<file path="src/rtl/pwm_pkg.sv">
// Shared types and cycle constants for the duty-cycle button conditioning path.
package pwm_pkg;

  typedef enum logic [1:0] {IDLE, DELAY, REPEAT} btn_state_t;

  // 100 MHz FPGA build
  localparam int unsigned DEBOUNCE_CYCLES_FPGA     = 2000000;
  localparam int unsigned REPEAT_DELAY_CYCLES_FPGA = 50000000;
  localparam int unsigned REPEAT_RATE_CYCLES_FPGA  = 25000000;

  // Scaled-down values for simulation
  localparam int unsigned DEBOUNCE_CYCLES_SIM     = 4;
  localparam int unsigned REPEAT_DELAY_CYCLES_SIM = 20;
  localparam int unsigned REPEAT_RATE_CYCLES_SIM  = 8;

  function automatic int unsigned max_u(int unsigned a, int unsigned b);
    return (a > b) ? a : b;
  endfunction

endpackage

</file>
<file path="src/rtl/duty_button_ctrl_if.sv">
// Button inputs and conditioned pulse/level outputs of duty_button_ctrl.
interface duty_button_ctrl_if;
  logic increase_duty;
  logic decrease_duty;
  logic duty_inc;
  logic duty_dec;
  logic inc_held;
  logic dec_held;

  modport master (
    output increase_duty, decrease_duty,
    input  duty_inc, duty_dec, inc_held, dec_held
  );

  modport slave (
    input  increase_duty, decrease_duty,
    output duty_inc, duty_dec, inc_held, dec_held
  );
endinterface

</file>
<file path="src/rtl/btn_conditioner.sv">
// One button channel: 2-FF synchronizer, counter debounce and press/hold/auto-repeat FSM.
// pulse is combinational; the caller registers it.
module btn_conditioner import pwm_pkg::*; #(
  parameter int unsigned DEBOUNCE_CYCLES     = DEBOUNCE_CYCLES_FPGA,
  parameter int unsigned REPEAT_DELAY_CYCLES = REPEAT_DELAY_CYCLES_FPGA,
  parameter int unsigned REPEAT_RATE_CYCLES  = REPEAT_RATE_CYCLES_FPGA,
  parameter int unsigned REPEAT_EN           = 1
) (
  input  logic clk,
  input  logic rst,
  input  logic raw,
  output logic held,
  output logic pulse
);

  localparam int unsigned CW = $clog2(DEBOUNCE_CYCLES + 1);
  localparam int unsigned TW = $clog2(max_u(REPEAT_DELAY_CYCLES, REPEAT_RATE_CYCLES) + 1);
  localparam logic [CW-1:0] DB_LAST   = CW'(DEBOUNCE_CYCLES - 1);
  localparam logic [TW-1:0] DLY_LAST  = TW'(REPEAT_DELAY_CYCLES - 1);
  localparam logic [TW-1:0] RATE_LAST = TW'(REPEAT_RATE_CYCLES - 1);
  localparam logic [TW-1:0] TMR_MAX   = '1;
  localparam bit            REP       = (REPEAT_EN != 0);

  logic          sync1, sync2, stable;
  logic [CW-1:0] cnt;
  logic [TW-1:0] timer;
  btn_state_t    state;

  always_ff @(posedge clk or posedge rst) begin
    if (rst) begin
      sync1  <= 1'b0;
      sync2  <= 1'b0;
      stable <= 1'b0;
      cnt    <= '0;
    end else begin
      sync1 <= raw;
      sync2 <= sync1;
      if (sync2 != stable) begin
        if (cnt == DB_LAST) begin
          stable <= sync2;
          cnt    <= '0;
        end else begin
          cnt <= cnt + 1'b1;
        end
      end else begin
        // any agreeing sample restarts the filter
        cnt <= '0;
      end
    end
  end

  always_ff @(posedge clk or posedge rst) begin
    if (rst) begin
      state <= IDLE;
      timer <= '0;
    end else begin
      unique case (state)
        IDLE: begin
          if (stable) begin
            state <= DELAY;
            timer <= '0;
          end
        end
        DELAY: begin
          if (!stable) begin
            state <= IDLE;
          end else if (REP && timer == DLY_LAST) begin
            state <= REPEAT;
            timer <= '0;
          end else if (timer != TMR_MAX) begin
            timer <= timer + 1'b1;
          end
        end
        REPEAT: begin
          if (!stable) begin
            state <= IDLE;
          end else if (timer == RATE_LAST) begin
            timer <= '0;
          end else begin
            timer <= timer + 1'b1;
          end
        end
        default: state <= IDLE;
      endcase
    end
  end

  always_comb begin
    pulse = 1'b0;
    unique case (state)
      IDLE:    pulse = stable;
      DELAY:   pulse = stable && REP && (timer == DLY_LAST);
      REPEAT:  pulse = stable && (timer == RATE_LAST);
      default: pulse = 1'b0;
    endcase
  end

  assign held = stable;

endmodule

</file>
<file path="src/rtl/duty_button_ctrl.sv">
// Two conditioned button channels plus arbitration and the registered duty pulses.
module duty_button_ctrl import pwm_pkg::*; #(
  parameter int unsigned DEBOUNCE_CYCLES     = DEBOUNCE_CYCLES_FPGA,
  parameter int unsigned REPEAT_DELAY_CYCLES = REPEAT_DELAY_CYCLES_FPGA,
  parameter int unsigned REPEAT_RATE_CYCLES  = REPEAT_RATE_CYCLES_FPGA,
  parameter int unsigned REPEAT_EN           = 1
) (
  input  logic               clk,
  input  logic               rst,
  duty_button_ctrl_if.slave  bus
);

  logic inc_stable, dec_stable;
  logic inc_pulse, dec_pulse;
  logic duty_inc_q, duty_dec_q;
  logic both_held;

  btn_conditioner #(
    .DEBOUNCE_CYCLES    (DEBOUNCE_CYCLES),
    .REPEAT_DELAY_CYCLES(REPEAT_DELAY_CYCLES),
    .REPEAT_RATE_CYCLES (REPEAT_RATE_CYCLES),
    .REPEAT_EN          (REPEAT_EN)
  ) u_inc (
    .clk  (clk),
    .rst  (rst),
    .raw  (bus.increase_duty),
    .held (inc_stable),
    .pulse(inc_pulse)
  );

  btn_conditioner #(
    .DEBOUNCE_CYCLES    (DEBOUNCE_CYCLES),
    .REPEAT_DELAY_CYCLES(REPEAT_DELAY_CYCLES),
    .REPEAT_RATE_CYCLES (REPEAT_RATE_CYCLES),
    .REPEAT_EN          (REPEAT_EN)
  ) u_dec (
    .clk  (clk),
    .rst  (rst),
    .raw  (bus.decrease_duty),
    .held (dec_stable),
    .pulse(dec_pulse)
  );

  // Both held: drop pulses outright so the PWM stage never sees a conflicting request
  assign both_held = inc_stable & dec_stable;

  always_ff @(posedge clk or posedge rst) begin
    if (rst) begin
      duty_inc_q <= 1'b0;
      duty_dec_q <= 1'b0;
    end else begin
      duty_inc_q <= inc_pulse & ~both_held;
      duty_dec_q <= dec_pulse & ~both_held;
    end
  end

  assign bus.duty_inc = duty_inc_q;
  assign bus.duty_dec = duty_dec_q;
  assign bus.inc_held = inc_stable;
  assign bus.dec_held = dec_stable;

endmodule

</file>
<file path="src/flat_wrapper.sv">
// flat-port wrapper written by rule: the top's interface ports become plain ports
module duty_button_ctrl_flat import pwm_pkg::*;
#(
  parameter int unsigned DEBOUNCE_CYCLES     = DEBOUNCE_CYCLES_FPGA,
  parameter int unsigned REPEAT_DELAY_CYCLES = REPEAT_DELAY_CYCLES_FPGA,
  parameter int unsigned REPEAT_RATE_CYCLES  = REPEAT_RATE_CYCLES_FPGA,
  parameter int unsigned REPEAT_EN           = 1
)
  (clk, rst, bus_increase_duty, bus_decrease_duty, bus_duty_inc, bus_duty_dec, bus_inc_held, bus_dec_held);
  duty_button_ctrl_if bus_i ();
  input  logic clk;
  input  logic rst;
  input wire logic [$bits(bus_i.increase_duty)-1:0] bus_increase_duty;
  input wire logic [$bits(bus_i.decrease_duty)-1:0] bus_decrease_duty;
  output wire logic [$bits(bus_i.duty_inc)-1:0] bus_duty_inc;
  output wire logic [$bits(bus_i.duty_dec)-1:0] bus_duty_dec;
  output wire logic [$bits(bus_i.inc_held)-1:0] bus_inc_held;
  output wire logic [$bits(bus_i.dec_held)-1:0] bus_dec_held;
  assign bus_i.increase_duty = bus_increase_duty;
  assign bus_i.decrease_duty = bus_decrease_duty;
  assign bus_duty_inc = bus_i.duty_inc;
  assign bus_duty_dec = bus_i.duty_dec;
  assign bus_inc_held = bus_i.inc_held;
  assign bus_dec_held = bus_i.dec_held;
  duty_button_ctrl #(.DEBOUNCE_CYCLES(DEBOUNCE_CYCLES), .REPEAT_DELAY_CYCLES(REPEAT_DELAY_CYCLES), .REPEAT_RATE_CYCLES(REPEAT_RATE_CYCLES), .REPEAT_EN(REPEAT_EN)) u_core (.clk(clk), .rst(rst), .bus(bus_i));
endmodule
</file>
<file path="config.mk">
export PLATFORM = ihp-sg13g2
export DESIGN_NAME = duty_button_ctrl_flat
export DESIGN_NICKNAME = d
export VERILOG_FILES = /design/src/rtl/pwm_pkg.sv /design/src/rtl/duty_button_ctrl_if.sv /design/src/rtl/btn_conditioner.sv /design/src/rtl/duty_button_ctrl.sv /design/src/flat_wrapper.sv
export SDC_FILE = /design/constraint.sdc
export NUM_CORES = 1
export LEC_CHECK = 0
export ABC_AREA = 1
export BUFFER_PORTS_ARGS = -buffer_cell sg13g2_buf_2
export CAP_MARGIN = 15
export CORE_AREA = 20 20 123 201
export CTS_CLUSTER_DIAMETER = 60
export CTS_CLUSTER_SIZE = 5
export DETAILED_ROUTE_END_ITERATION = 6
export DIE_AREA = 0 0 143 221
export PLACE_DENSITY = 0.88
export SYNTH_ARGS = -nofsm -noshare
export SYNTH_HDL_FRONTEND = slang
export SYNTH_SLANG_ARGS = --single-unit
</file>
<file path="constraint.sdc">
create_clock -name clk -period 2.9 [get_ports clk]
set_input_delay 0 -clock clk [delete_from_list [all_inputs] [get_ports clk]]
set_output_delay 0 -clock clk [all_outputs]
set_load 0.05 [all_outputs]
</file>
---- Word-level counts from Yosys, hierarchy flattened ----
Cells that the tools add are included.
cells by class
  $add $sub $neg .......................... 4
  equality and inequality tests ........... 26
  muxes and demuxes ....................... 30
  bitwise logic cells ..................... 4
  reductions and logical operators ........ 14
operator list
  cell                                              count
  2-to-1 mux 26 bit                                 12
  case mux 26 bit (3 select lines)                  2
  2-to-1 mux 21 bit                                 4
  adder 26 x 1 -> 26 bit (second input constant)    2
  == test 26 x 25 -> 1 bit (second input constant)  2
  == test 26 bit (second input constant)            2
  != test 26 bit (second input constant)            2
  adder 21 x 1 -> 21 bit (second input constant)    2
  == test 21 bit (second input constant)            2
  2-to-1 mux 2 bit                                  8
  != test 2 bit (second input constant)             8
  != test 3 bit (second input constant)             4
  case mux 2 bit (3 select lines)                   2
  AND reduction 5 bit                               2
  case mux 1 bit (3 select lines)                   2
  AND reduction 3 bit                               2
  nonzero test 3 bit                                2
  == test 2 x 1 -> 1 bit (second input constant)    2
  == test 2 bit (second input constant)             2
  logical AND 1 bit                                 4
  zero test 2 bit                                   2
  AND reduction 2 bit                               2
  bitwise AND 1 bit                                 3
  != test 1 bit                                     2
  NOT 1 bit                                         1
storage, ports and cells
  flip-flop bits (word level) ............. 106
  output and inout bits ................... 4
  logic and storage cells ................. 92

---- Longest topological paths before layout ----
Gate-level depths: netlist of the first run.
  depth in word-level cells ............... 5
  gate-level depth with buffers ........... 16
  gate-level depth less buffers ........... 16

---- Cells and area by module ----
Synthesis of the first run repeated with hierarchy kept, for this count alone.
second synthesis, totals
  cells, all modules ...................... 729
  area total of the unflattened synthesis .. 10387.4 um2
by module, submodules not included
  module            instances  cells an instance  area each (um2)
  btn_conditioner   2          361                5120.2
  duty_button_ctrl  1          7                  147.0

---- Worst setup path before layout of the first run ----
OpenSTA, ideal clock, no wires.
  path type ............................... register to register
  from .................................... register u_core.u_inc.timer[0]
  to ...................................... register u_core.u_inc.timer[18]
  setup time .............................. 0.118 ns
  arrival time ............................ 1.617 ns
  data required time ...................... 2.782 ns
  path slack .............................. 1.165 ns
  cell stages (with the launch flop) ...... 17
  path buffers ............................ 3
  period minus slack after synthesis ...... 1.735 ns
  path through ............................ dfrbpq_1 > nand2_2 > nor3_2 > nand4_1 > nor3_2 > nand3_1 > nor3_2 > nand3_1 > nor3_2 > nand3_1 > nand2_2 > buf_8 > nand2_2 > buf_8 > buf_16 > nand2_2 > nand2_2
between the ends
  word-level cells in the longest chain between the ends .. 5
RTL lines
  element                           line                                          RTL
  start, declared                   btn_conditioner.sv:26                         logic [TW-1:0] timer;
  start signal, assigned            btn_conditioner.sv:71                         timer <= timer + 1'b1;
  start signal, assigned            btn_conditioner.sv:80                         timer <= timer + 1'b1;
  adder 26 x 1 -> 26 bit            btn_conditioner.sv:71, btn_conditioner.sv:80
  2-to-1 mux 26 bit                 btn_conditioner.sv:70                         end else if (timer != TMR_MAX) begin
  2-to-1 mux 26 bit                 btn_conditioner.sv:67                         end else if (REP && timer == DLY_LAST) begin
  2-to-1 mux 26 bit                 btn_conditioner.sv:65                         if (!stable) begin
  case mux 26 bit (3 select lines)  btn_conditioner.sv:57                         unique case (state)
Several ways; a longest one is shown, not always the timed one. The select of a mux whose other input is x is not followed.
A chain may end at the register's enable or synchronous reset.

---- Worst setup path in the final report of the first run ----
  from .................................... register u_core.u_inc.timer[0]
  to ...................................... register u_core.u_inc.timer[9]
The elaborated chain is that of the path after synthesis.

==> results.md, run 1 <==
- Run status: finished, violations left
- Failing checks: fanout limit
- Number of diodes: 0
- Cell count of the worst reg-to-reg path: 15
- Hold WS: 0.170 ns
- H-tree Lvls: 4
- DRT iter0 DRCs: 312
- Worst EP required: 3.08 ns
- R2r setup slk: 0.50 ns
- Mean number of vias per cell: 6.44
- Worst skew pair latency: 0.30 ns
- Max-fanout violation count: 1
- Power share of the sequential group: 0.608
- Initial Utilization: 0.589
- Share of layout cells above drive strength 1: 0.143
- Synth unique cells: 29
- Vias in the first global route: 4707
- Final WL: 17400 um
- Sw Pwr: 442 uW
- Die height: 221 um
- Clk buf depth: 2
- Global-route wire length before repair: 28500 um
- Final #Nets: 792
- Post-Syn Nets: 744
- Yosys warning total: 1
- Tapcells: 0
- Chip width: 143 um
- Reg2reg end: u_core.u_inc.timer[9]
- Pleak: 0.482 uW
- Final antenna-violating net count: 0
- CP Class: flop to flop
- Fin. max-slew vios: 0
- Post-synth top cells: nor2_1, dfrbpq_1, inv_1
- Syn avg cell area: 14.5 um2
- CTS buffer count: 17
- CP startpoint: u_core.u_inc.timer[0]
- Fin crit share: 0.827
- Initial antenna violation count: 0
- Row Count: 47
- Area grow syn2layout: 8.19%
- Via Count: 5103
- Synth Flop Type: dfrbpq_1
- Detailed placement HPWL: 13100 um
- # setup viols final: 0
- RSZ-0062 raised after global routing: no
- Actual slew at the worst max-slew pin: 0.316 ns
- Fmax: 0.417 GHz
- Peak supply drop: 3.39 mV
- Final core occ: 0.637
- Max transition margin: 0.874
- Sequential share of the synthesized area: 0.483
- CTS tree: done
- Top-count cell post-synth: nor2_1
- Cts hold-fix bufs: 3
- Clock transition at path regs: 0.03 ns
- Final Hold Viols: 0
- CP arrival: 2.58 ns
- Number of remaining DRC errors: 0
- Sum Neg Setup Slack: 0 ns
- Gpl congestion: 0.489
- Number of primary I/O pins: 8
- Core Area: 18200 um2
- Pwr per Cell Area: 281 nW/um2
- DIE AREA: 31600 um2
- Type of the most critical hold path: input pin to flop
- Comb power frac: 0.012
- Number of gates resized after cts: 0
- Biggest area consumer among synthesized cells: dfrbpq_1
- Drt first pass iters: 4
- Root Driver: buf_8
- CP endpoint: u_core.u_inc.timer[9]
- Fin crit period: 2.40 ns
- Sw Share: 0.135
- Wire per inst: 22.0 um
- FF-to-FF Start: u_core.u_inc.timer[0]
- GRT Util Overall: 0.0783
- Number of synthesized register bits: 106
- CP Launch Type: flop
- Largest net degree at the start of global routing: 17
- IO buf count: 7
- Clock Skew: 0.00440 ns
- Clk pwr share: 0.380
- Nature of the critical path endpoint: flop
- Cell count after synthesis: 740
- Post-Syn Area: 10700 um2
- Ranking of synthesized cells by area: dfrbpq_1, nor2_1, nor3_1
- Max FO, Critical Path: 8
- Int Pwr: 2830 uW
- Yosys top cell area share: 0.483
- Total gr overflow: 0
- Max-Cap Viols: 0
- Sink Count: 106
- Postcts setup bufs: 0
==> critical path, stage by stage (launching register included) <==
cell,delay [ns]
dfrbpq_1,0.23
nand2_2,0.09
nor3_2,0.11
nand4_1,0.19
nor3_2,0.15
nand3_1,0.23
nor3_2,0.15
nand3_1,0.13
nor3_2,0.09
nand3_1,0.15
nand2_2,0.06
buf_1,0.16
buf_1,0.16
buf_1,0.18
nand3_1,0.14
nand2_2,0.05
==> placed cells by master (no fill, tap or decap), types with 3 or more instances in the layout <==
cell and count:
o21ai_1 26, dlygate4sd3_1 3, nand3_1 56, nand2b_1 3, dfrbpq_1 106, nor3_1 70
nor2_2 7, nor4_1 11, nor2b_2 6, nor3_2 16, nor2_1 107, inv_1 111
xnor2_1 4, buf_16 16, nand2_1 81, a21oi_1 22, nand4_1 12, nand2_2 58
nor2b_1 11, and2_1 3, buf_1 38, and3_1 4, buf_2 7, nand3b_1 6
==> registers in the layout, summed over array words and instances (netlist names) <==
name / cells
u_core.bus.duty_dec: 1
u_core.bus.duty_inc: 1
u_core.u_dec.cnt: 21
u_core.u_dec.held: 1
u_core.u_dec.state: 2
u_core.u_dec.sync1: 1
u_core.u_dec.sync2: 1
u_core.u_dec.timer: 26
u_core.u_inc.cnt: 21
u_core.u_inc.held: 1
u_core.u_inc.state: 2
u_core.u_inc.sync1: 1
u_core.u_inc.sync2: 1
u_core.u_inc.timer: 26
==> logic make-up (layout without fill, tap and decap cells) <==
kind of cell	Yosys count	count (layout)	synth area share
buf+inv	124	176	0.0802
flops	106	106	0.483
compound gates	48	48	0.0405
xor+xnor	6	6	0.00811
mux	2	2	0.00338
simple gates	454	454	0.384
==> layout make-up <==
| type | count | area, um2 |
|---|---|---|
| clock inverter | 6 | 32.7 |
| fill | 889 | 6630 |
| timing repair buffer | 48 | 388 |
| sequential | 106 | 5190 |
| multi-input combinational | 510 | 4690 |
| inverter | 105 | 572 |
| clock buffer | 17 | 749 |
==> through the flow <==
stage	power (uW)	std cells	instance area, um2	setup WS (ns)
after floorplan	2030	740	10700	0.870
after global placement	2040	766	10800	0.792
after detailed placement	2040	766	10800	0.644
after CTS	3290	792	11600	0.542
after global routing	3350	792	11600	0.311
final	3270	792	11600	0.501
==> per-layer routing <==
layer / up-vias / GRT usage / wire length [um]
Metal1: 2589 / - / -
Metal2: 2269 / 0.237 / 10100
Metal3: 241 / 0.0909 / 5870
Metal4: 4 / 0.00190 / 1420
Metal5: - / 0 / 29
==> worst min path at each step <==
stage / start / to / cells after the start
2_1_floorplan: bus_decrease_duty / u_core.u_dec.sync1 / 0
3_3_place_gp: bus_decrease_duty / u_core.u_dec.sync1 / 1
3_5_place_dp: bus_decrease_duty / u_core.u_dec.sync1 / 1
4_1_cts: bus_decrease_duty / u_core.u_dec.sync1 / 2
5_1_grt: bus_increase_duty / u_core.u_inc.sync1 / 2
6_report: bus_increase_duty / u_core.u_inc.sync1 / 2
==> power by group through the flow <==
stage | sequential, uW | clock, uW | combinational (uW)
4_1_cts | 1990 | 1260 | 38.0
5_1_grt | 1990 | 1320 | 41.8
3_5_place_dp | 2010 | 0 | 35.3
2_1_floorplan | 2010 | 0 | 21.9
3_3_place_gp | 2010 | 0 | 33.6
6_report | 1990 | 1240 | 37.7
No activity file was read; power rests on OpenSTA's default activity.
==> run 2: changes to the inputs <==
- clock period: 2.9 -> 2.5 ns (I/O delays scaled with it)
==> run 2 against run 1 <==
The flow still finishes with violations (fanout limit). Fmax rose by 9.2%. Setup slack got worse by 0.20 ns. Non-clock buffer count did not move. Worst hold slack got worse by 0.12 ns. Flip-flop and latch count did not move. Register-to-register slack got worse by 0.20 ns. Via count barely moved. Die area did not move. Critical path depth fell by 1.
==> results.md, run 2 (same netlist as run 1, synthesis figures left out) <==
- Wire length on Metal2: 10100 um (about the same)
- Final-layout fill cell count: 883 (-0.67%)
- DIE AREA: 31600 um2 (unchanged)
- Most frequent cells in the layout: inv_1, nor2_1, dfrbpq_1
- Sink Count: 106 (unchanged)
- Final #Nets: 792 (unchanged)
- Detailed placement HPWL: 13200 um (+0.74%)
- Share of layout cells above drive strength 1: 0.143 (unchanged)
- Number of diodes: 0 (unchanged)
- RSZ-0062 raised after global routing: no
- Most Crowded Layer GR: Metal2
- Global-route wire length before repair: 28800 um (+1.1%)
- Run status: finished, violations left
- Final WL: 17300 um (-1.0%)
- Final core occ: 0.636 (about the same)
- CTS buffer count: 17 (unchanged)
- Max FO, Critical Path: 8 (unchanged)
- H-tree Lvls: 4 (unchanged)
- Via Count: 5108 (+0.098%)
- CP Class: flop to flop
- Placed Cells: 767 (+0.13%)
- GRT Util Overall: 0.0789 (+0.000612)
- Tapcells: 0 (unchanged)
- Worst EP required: 2.68 ns (-0.40 ns)
- Row Count: 47 (unchanged)
- DRT iter0 DRCs: 332 (+6.4%)
- Fin crit share: 0.879 (+0.0516)
- Root Driver: buf_8
- Drt first pass iters: 4 (unchanged)
- Wire per inst: 21.8 um (-1.0%)
- Metal4 Use GR: 0.00496 (+0.00306)
- Area grow syn2layout: 8.11% (about the same)
- Actual slew at the worst max-slew pin: 0.289 ns (-0.0261 ns)
- Clock transition at path regs: 0.03 ns (about the same)
- Metal3 wire len: 5770 um (-1.7%)
- GR Util Metal2: 0.234 (-0.00263)
- Number of gates resized after cts: 0 (unchanged)
- Max-Cap Viols: 0 (unchanged)
- Reg2reg end: u_core.u_inc.timer[4]
- Area occupied by multi-input gates: 4690 um2 (unchanged)
- Worst skew pair latency: 0.30 ns (about the same)
- Number of primary I/O pins: 8 (unchanged)
- Clock Skew: 0.00699 ns (+0.00258 ns)
- Peak supply drop: 2.90 mV (-14%)
- # setup viols final: 0 (unchanged)
- Largest net degree at the start of global routing: 17 (unchanged)
- Die height: 221 um (unchanged)
- CTS tree: done
- Hold WS: 0.0481 ns (-0.122 ns)
- Mean number of vias per cell: 6.45 (about the same)
- Final Hold Viols: 0 (unchanged)
- Non-Filler Instances: 792 (unchanged)
- Chip width: 143 um (unchanged)
- Vias in the first global route: 4804 (+2.1%)
- Post-route cell area: 11600 um2 (about the same)
- Max-fanout violation count: 1 (unchanged)
- Fin crit period: 2.20 ns (-0.202 ns)
- Largest registers: u_core.u_dec.timer x26, u_core.u_inc.timer x26
- Sequential Area: 5190 um2 (unchanged)
- Type of the most critical hold path: input pin to asynchronous set/reset pin
- FF-to-FF Start: u_core.u_inc.timer[0]
- Gpl congestion: 0.486 (-0.55%)
- Max transition margin: 0.885 (+0.0104)
- Failing checks: fanout limit
- Nature of the critical path endpoint: flop
- Area after DPL: 10800 um2 (about the same)
- Clk buf depth: 2 (unchanged)
- R2r setup slk: 0.30 ns (-0.20 ns)
- Final antenna-violating net count: 0 (unchanged)
- Number of remaining DRC errors: 0 (unchanged)
- Postcts setup bufs: 0 (unchanged)
- Total gr overflow: 0 (unchanged)
- Core Area: 18200 um2 (unchanged)
- Fin. max-slew vios: 0 (unchanged)
- Pleak: 0.479 uW (-0.47%)
- Sum Neg Setup Slack: 0 ns (unchanged)
- Initial Utilization: 0.589 (unchanged)
- IO buf count: 7 (unchanged)
- CP Launch Type: flop
- Routed wl Metal4: 1370 um (-3.2%)
- Metal3 GRT Util: 0.0927 (+0.00183)
- Fmax: 0.455 GHz (+9.2%)
- CP arrival: 2.38 ns (-0.20 ns)
- Commonest non-fill, non-tap cell in the layout: inv_1
- Initial antenna violation count: 0 (unchanged)
- Cell count of the worst reg-to-reg path: 14 (-1)
- Pwr per Cell Area: 327 nW/um2 (+16%)
run 2: cell types whose count changed in the layout (fill, tap and decap cells not counted):
cell / delta
buf_1: +1
dlygate4sd3_1: -1
run 2: worst max path at each step:
stage,startpoint,to,slack [ns],cells past startpoint
floorplan,rst,u_core.bus.duty_dec,0.47,1
global placement,u_core.u_inc.timer[0],u_core.u_inc.timer[5],0.48,14
finish,u_core.u_inc.timer[0],u_core.u_inc.timer[4],0.30,14
CTS,u_core.u_inc.timer[0],u_core.u_inc.timer[0],0.36,14
detailed placement,u_core.u_inc.timer[0],u_core.u_inc.timer[1],0.36,14
global route,u_core.u_dec.timer[1],u_core.u_dec.timer[11],0.14,15
run 2: final cells by class:
| cell class | instances | share of cell area |
|---|---|---|
| Clock buffer | 17 | 0.0645 |
| Clock inverter | 6 | 0.00281 |
| Multi-Input combinational cell | 510 | 0.404 |
| Timing Repair Buffer | 48 | 0.0327 |
| Sequential cell | 106 | 0.447 |
| Inverter | 105 | 0.0492 |
run 2: critical path, stage by stage, from the launching register on:
cell	delay, ns
dfrbpq_1	0.23
nand2_2	0.08
nor3_2	0.11
nand4_1	0.16
nor3_2	0.13
nand3_1	0.22
nor3_2	0.15
nand3_1	0.11
nor3_2	0.08
nand3_1	0.12
nand2_2	0.10
buf_1	0.18
buf_1	0.20
nand3_1	0.14
nand2_2	0.06
run 2: power by group:
| part | internal (uW) | total (uW) | switching, uW |
|---|---|---|---|
| registers | 2300 | 2310 | 3.79 |
| logic | 10.7 | 43.6 | 32.8 |
| clock network | 964 | 1450 | 481 |
run 2: through the flow:
step                      power, uW  setup slack [ns]
after floorplan                2360             0.470
after global placement         2370             0.479
after detailed placement       2370             0.358
after CTS                      3820             0.358
after global routing           3880             0.137
final                          3790             0.303
run 2: routing by layer:
layer,vias up,part of all wire
Metal1,2582,-
Metal2,2296,0.59
Metal3,228,0.33
Metal4,2,0.080
Metal5,-,0.00041
run 2: timing repair:
item / CTS / global route
hold buffers: 2 / 0
setup endpoints to repair: 0 / 0
hold endpoints to repair: 2 / 0
==> run 3: changes to the inputs <==
- CTS_BUF_LIST: unset -> sg13g2_buf_4
- REMOVE_ABC_BUFFERS: unset -> 1
==> run 3 against run 2 <==
The flow still finishes with violations (fanout limit). Final cell count increased by 0.13%. Clock-buffer cell count unchanged. Worst hold slack improved by 0.12 ns. Critical endpoint is now u_core.u_dec.timer[15]. Flip-flop and latch count unchanged. Combinational power about the same. Setup slack got worse by 0.080 ns. Via count increased by 0.14%. Register-to-register slack got worse by 0.08 ns. Die area unchanged. Fmax decreased by 3.5%. Highest routed layer unchanged.
==> results.md, run 3 (same netlist as run 1, synthesis figures left out) <==
- Run status: finished, violations left
- Failing checks: fanout limit
- Max FO, Critical Path: 8 (unchanged)
- Peak supply drop: 3.53 mV (+22%)
- Sink Count: 106 (unchanged)
- Number of remaining DRC errors: 0 (unchanged)
- Critical Path Max Stage Delay: 0.22 ns (about the same)
- Sw Share: 0.133 (-0.00348)
- Clock transition at path regs: 0.05 ns (+0.02 ns)
- Sum Neg Setup Slack: 0 ns (unchanged)
- Root Driver: buf_4
- Vias in the first global route: 4756 (-1.0%)
- Placed Cells: 767 (unchanged)
- Fin crit period: 2.28 ns (+0.0799 ns)
- Pwr per Cell Area: 265 nW/um2 (-19%)
- Final Hold Viols: 0 (unchanged)
- DIE AREA: 31600 um2 (unchanged)
- Final #Nets: 793 (+0.13%)
- Largest registers: u_core.u_dec.timer x26, u_core.u_inc.timer x26
- Mean number of vias per cell: 6.45 (about the same)
- Postcts setup bufs: 0 (unchanged)
- Nature of the critical path endpoint: flop
- Number of diodes: 0 (unchanged)
- Actual slew at the worst max-slew pin: 0.285 ns (-0.00480 ns)
- CTS tree: done
- Fin crit share: 0.911 (+0.0320)
- CP arrival: 2.45 ns (+0.07 ns)
- Core Area: 18200 um2 (unchanged)
- Row Count: 47 (unchanged)
- Fin. max-slew vios: 0 (unchanged)
- Crit path cell chain: nand3_1 -> nor2_2 -> nand4_1 -> buf_1 -> nor3_2 -> nand2_2 -> nor2_2 -> nand2_1 -> nor3_2 -> nand4_1 -> nand2_1 -> nand2_2 -> buf_2 -> buf_1 -> o21ai_1 -> nor2b_1
- Worst skew pair latency: 0.29 ns (about the same)
- Final antenna-violating net count: 0 (unchanged)
- H-tree Lvls: 4 (unchanged)
- Metal3 wire len: 5740 um (-0.40%)
- Tapcells: 0 (unchanged)
- Largest net degree at the start of global routing: 17 (unchanged)
- R2r setup slk: 0.22 ns (-0.08 ns)
- DRT iter0 DRCs: 418 (+26%)
- Drt first pass iters: 5 (+1)
- Chip width: 143 um (unchanged)
- CP Class: flop to flop
- Commonest non-fill, non-tap cell in the layout: inv_1
- Worst EP required: 2.67 ns (about the same)
- Routed wl Metal4: 1180 um (-14%)
- CP Launch Type: flop
- IO buf count: 7 (unchanged)
- Area grow syn2layout: 3.61%
- Max-Cap Viols: 0 (unchanged)
- Gpl congestion: 0.486 (-0.12%)
- Die height: 221 um (unchanged)
- Wire per inst: 21.5 um (-1.2%)
- Global-route wire length before repair: 28600 um (-0.65%)
- Power share of the sequential group: 0.778 (+0.170)
- Cell count of the worst reg-to-reg path: 16 (+2)
- Clock Skew: 0.00678 ns (-0.000210 ns)
- GRT Util Overall: 0.0777 (-0.00119)
- # setup viols final: 0 (unchanged)
- Sw Pwr: 392 uW (-24%)
- Final-layout fill cell count: 947 (+7.2%)
- Hold Startpoint: bus_increase_duty
- RSZ-0062 raised after global routing: no
- Fmax: 0.439 GHz (-3.5%)
- CP max-delay cell: dfrbpq_1
- Total gr overflow: 0 (unchanged)
- Most frequent cells in the layout: inv_1, nor2_1, dfrbpq_1
- Detailed placement HPWL: 13300 um (+0.79%)
- Pleak: 0.493 uW (+2.7%)
- Share of layout cells above drive strength 1: 0.145 (+0.00234)
- Comb power frac: 0.015 (+0.004)
- Type of the most critical hold path: input pin to flop
- Initial antenna violation count: 0 (unchanged)
- Max transition margin: 0.886 (+0.00192)
- Clk pwr share: 0.208 (-0.173)
- Initial Utilization: 0.589 (unchanged)
- Max-fanout violation count: 1 (unchanged)
- Final WL: 17100 um (-1.1%)
- Reg2reg end: u_core.u_dec.timer[15]
- Wire length on Metal2: 10000 um (-0.60%)
- Non-Filler Instances: 793 (+0.13%)
- Hold path depth: 2
- FF-to-FF Start: u_core.u_dec.timer[1]
- Via Count: 5115 (+0.14%)
- Number of primary I/O pins: 8 (unchanged)
- CTS buffer count: 17 (unchanged)
- Int Pwr: 2560 uW (-22%)
- Clk buf depth: 2 (unchanged)
- Hold-critical path endpoint: u_core.u_inc.sync1
run 3: how the worst max path moves through the flow:
stage	from	endpoint	slack [ns]	cells past startpoint
after floorplan	u_core.u_inc.timer[0]	u_core.u_inc.timer[23]	0.45	13
after global placement	u_core.u_dec.timer[1]	u_core.u_dec.timer[15]	0.36	16
after detailed placement	u_core.u_dec.timer[1]	u_core.u_dec.timer[0]	0.26	15
after CTS	u_core.u_dec.timer[1]	u_core.u_dec.timer[15]	0.21	16
after global routing	u_core.u_dec.timer[1]	u_core.u_dec.timer[0]	0.04	16
final	u_core.u_dec.timer[1]	u_core.u_dec.timer[15]	0.22	16
run 3: what timing repair did:
item,in CTS,in global routing
endpoints found under the hold margin,3,0
resized for setup,0,1
setup endpoints to repair,0,3
hold buffers,3,0
run 3: power by group through the flow:
stage          Combinational [uW]  Sequential, uW  Clock (uW)
5_1_grt                      48.5            2290         687
3_5_place_dp                 41.7            2330           0
6_report                     43.8            2290         612
4_1_cts                      44.6            2290         623
3_3_place_gp                 39.5            2330           0
2_1_floorplan                24.8            2330           0
run 3: layer usage:
| layer | vias up | share of wire | global-route usage |
|---|---|---|---|
| Metal1 | 2578 | - | - |
| Metal5 | - | 0.0060 | 0 |
| Metal4 | 11 | 0.069 | 0 |
| Metal3 | 236 | 0.34 | 0.0922 |
| Metal2 | 2290 | 0.59 | 0.235 |
run 3: critical path, delay by kind of cell (launching register included):
kind            cells  cell delay, ns
compound gates      1            0.05
flops               1            0.22
buf+inv             3            0.42
simple gates       12            1.47
run 3: metrics by stage:
stage          setup slack (ns)  instance area, um2  total power (uW)  utilization  hold slack, ns
4_1_cts                   0.209               11100              2960        0.610           0.142
3_5_place_dp              0.260               10800              2370        0.592          0.0914
3_3_place_gp              0.364               10800              2370        0.592          0.0918
5_1_grt                  0.0371               11100              3020        0.610           0.126
2_1_floorplan             0.451               10500              2360            -          0.0322
6_report                  0.223               11100              2950        0.610           0.167
run 3: final cells by class:
| type | instances | area [um2] | area share |
|---|---|---|---|
| multi-input cells | 510 | 4690 | 0.421 |
| flip-flops and latches | 106 | 5190 | 0.467 |
| clock buffers | 17 | 247 | 0.0222 |
| repair buffers | 49 | 399 | 0.0359 |
| clock inverters | 6 | 32.7 | 0.00293 |
| inverters | 105 | 572 | 0.0514 |
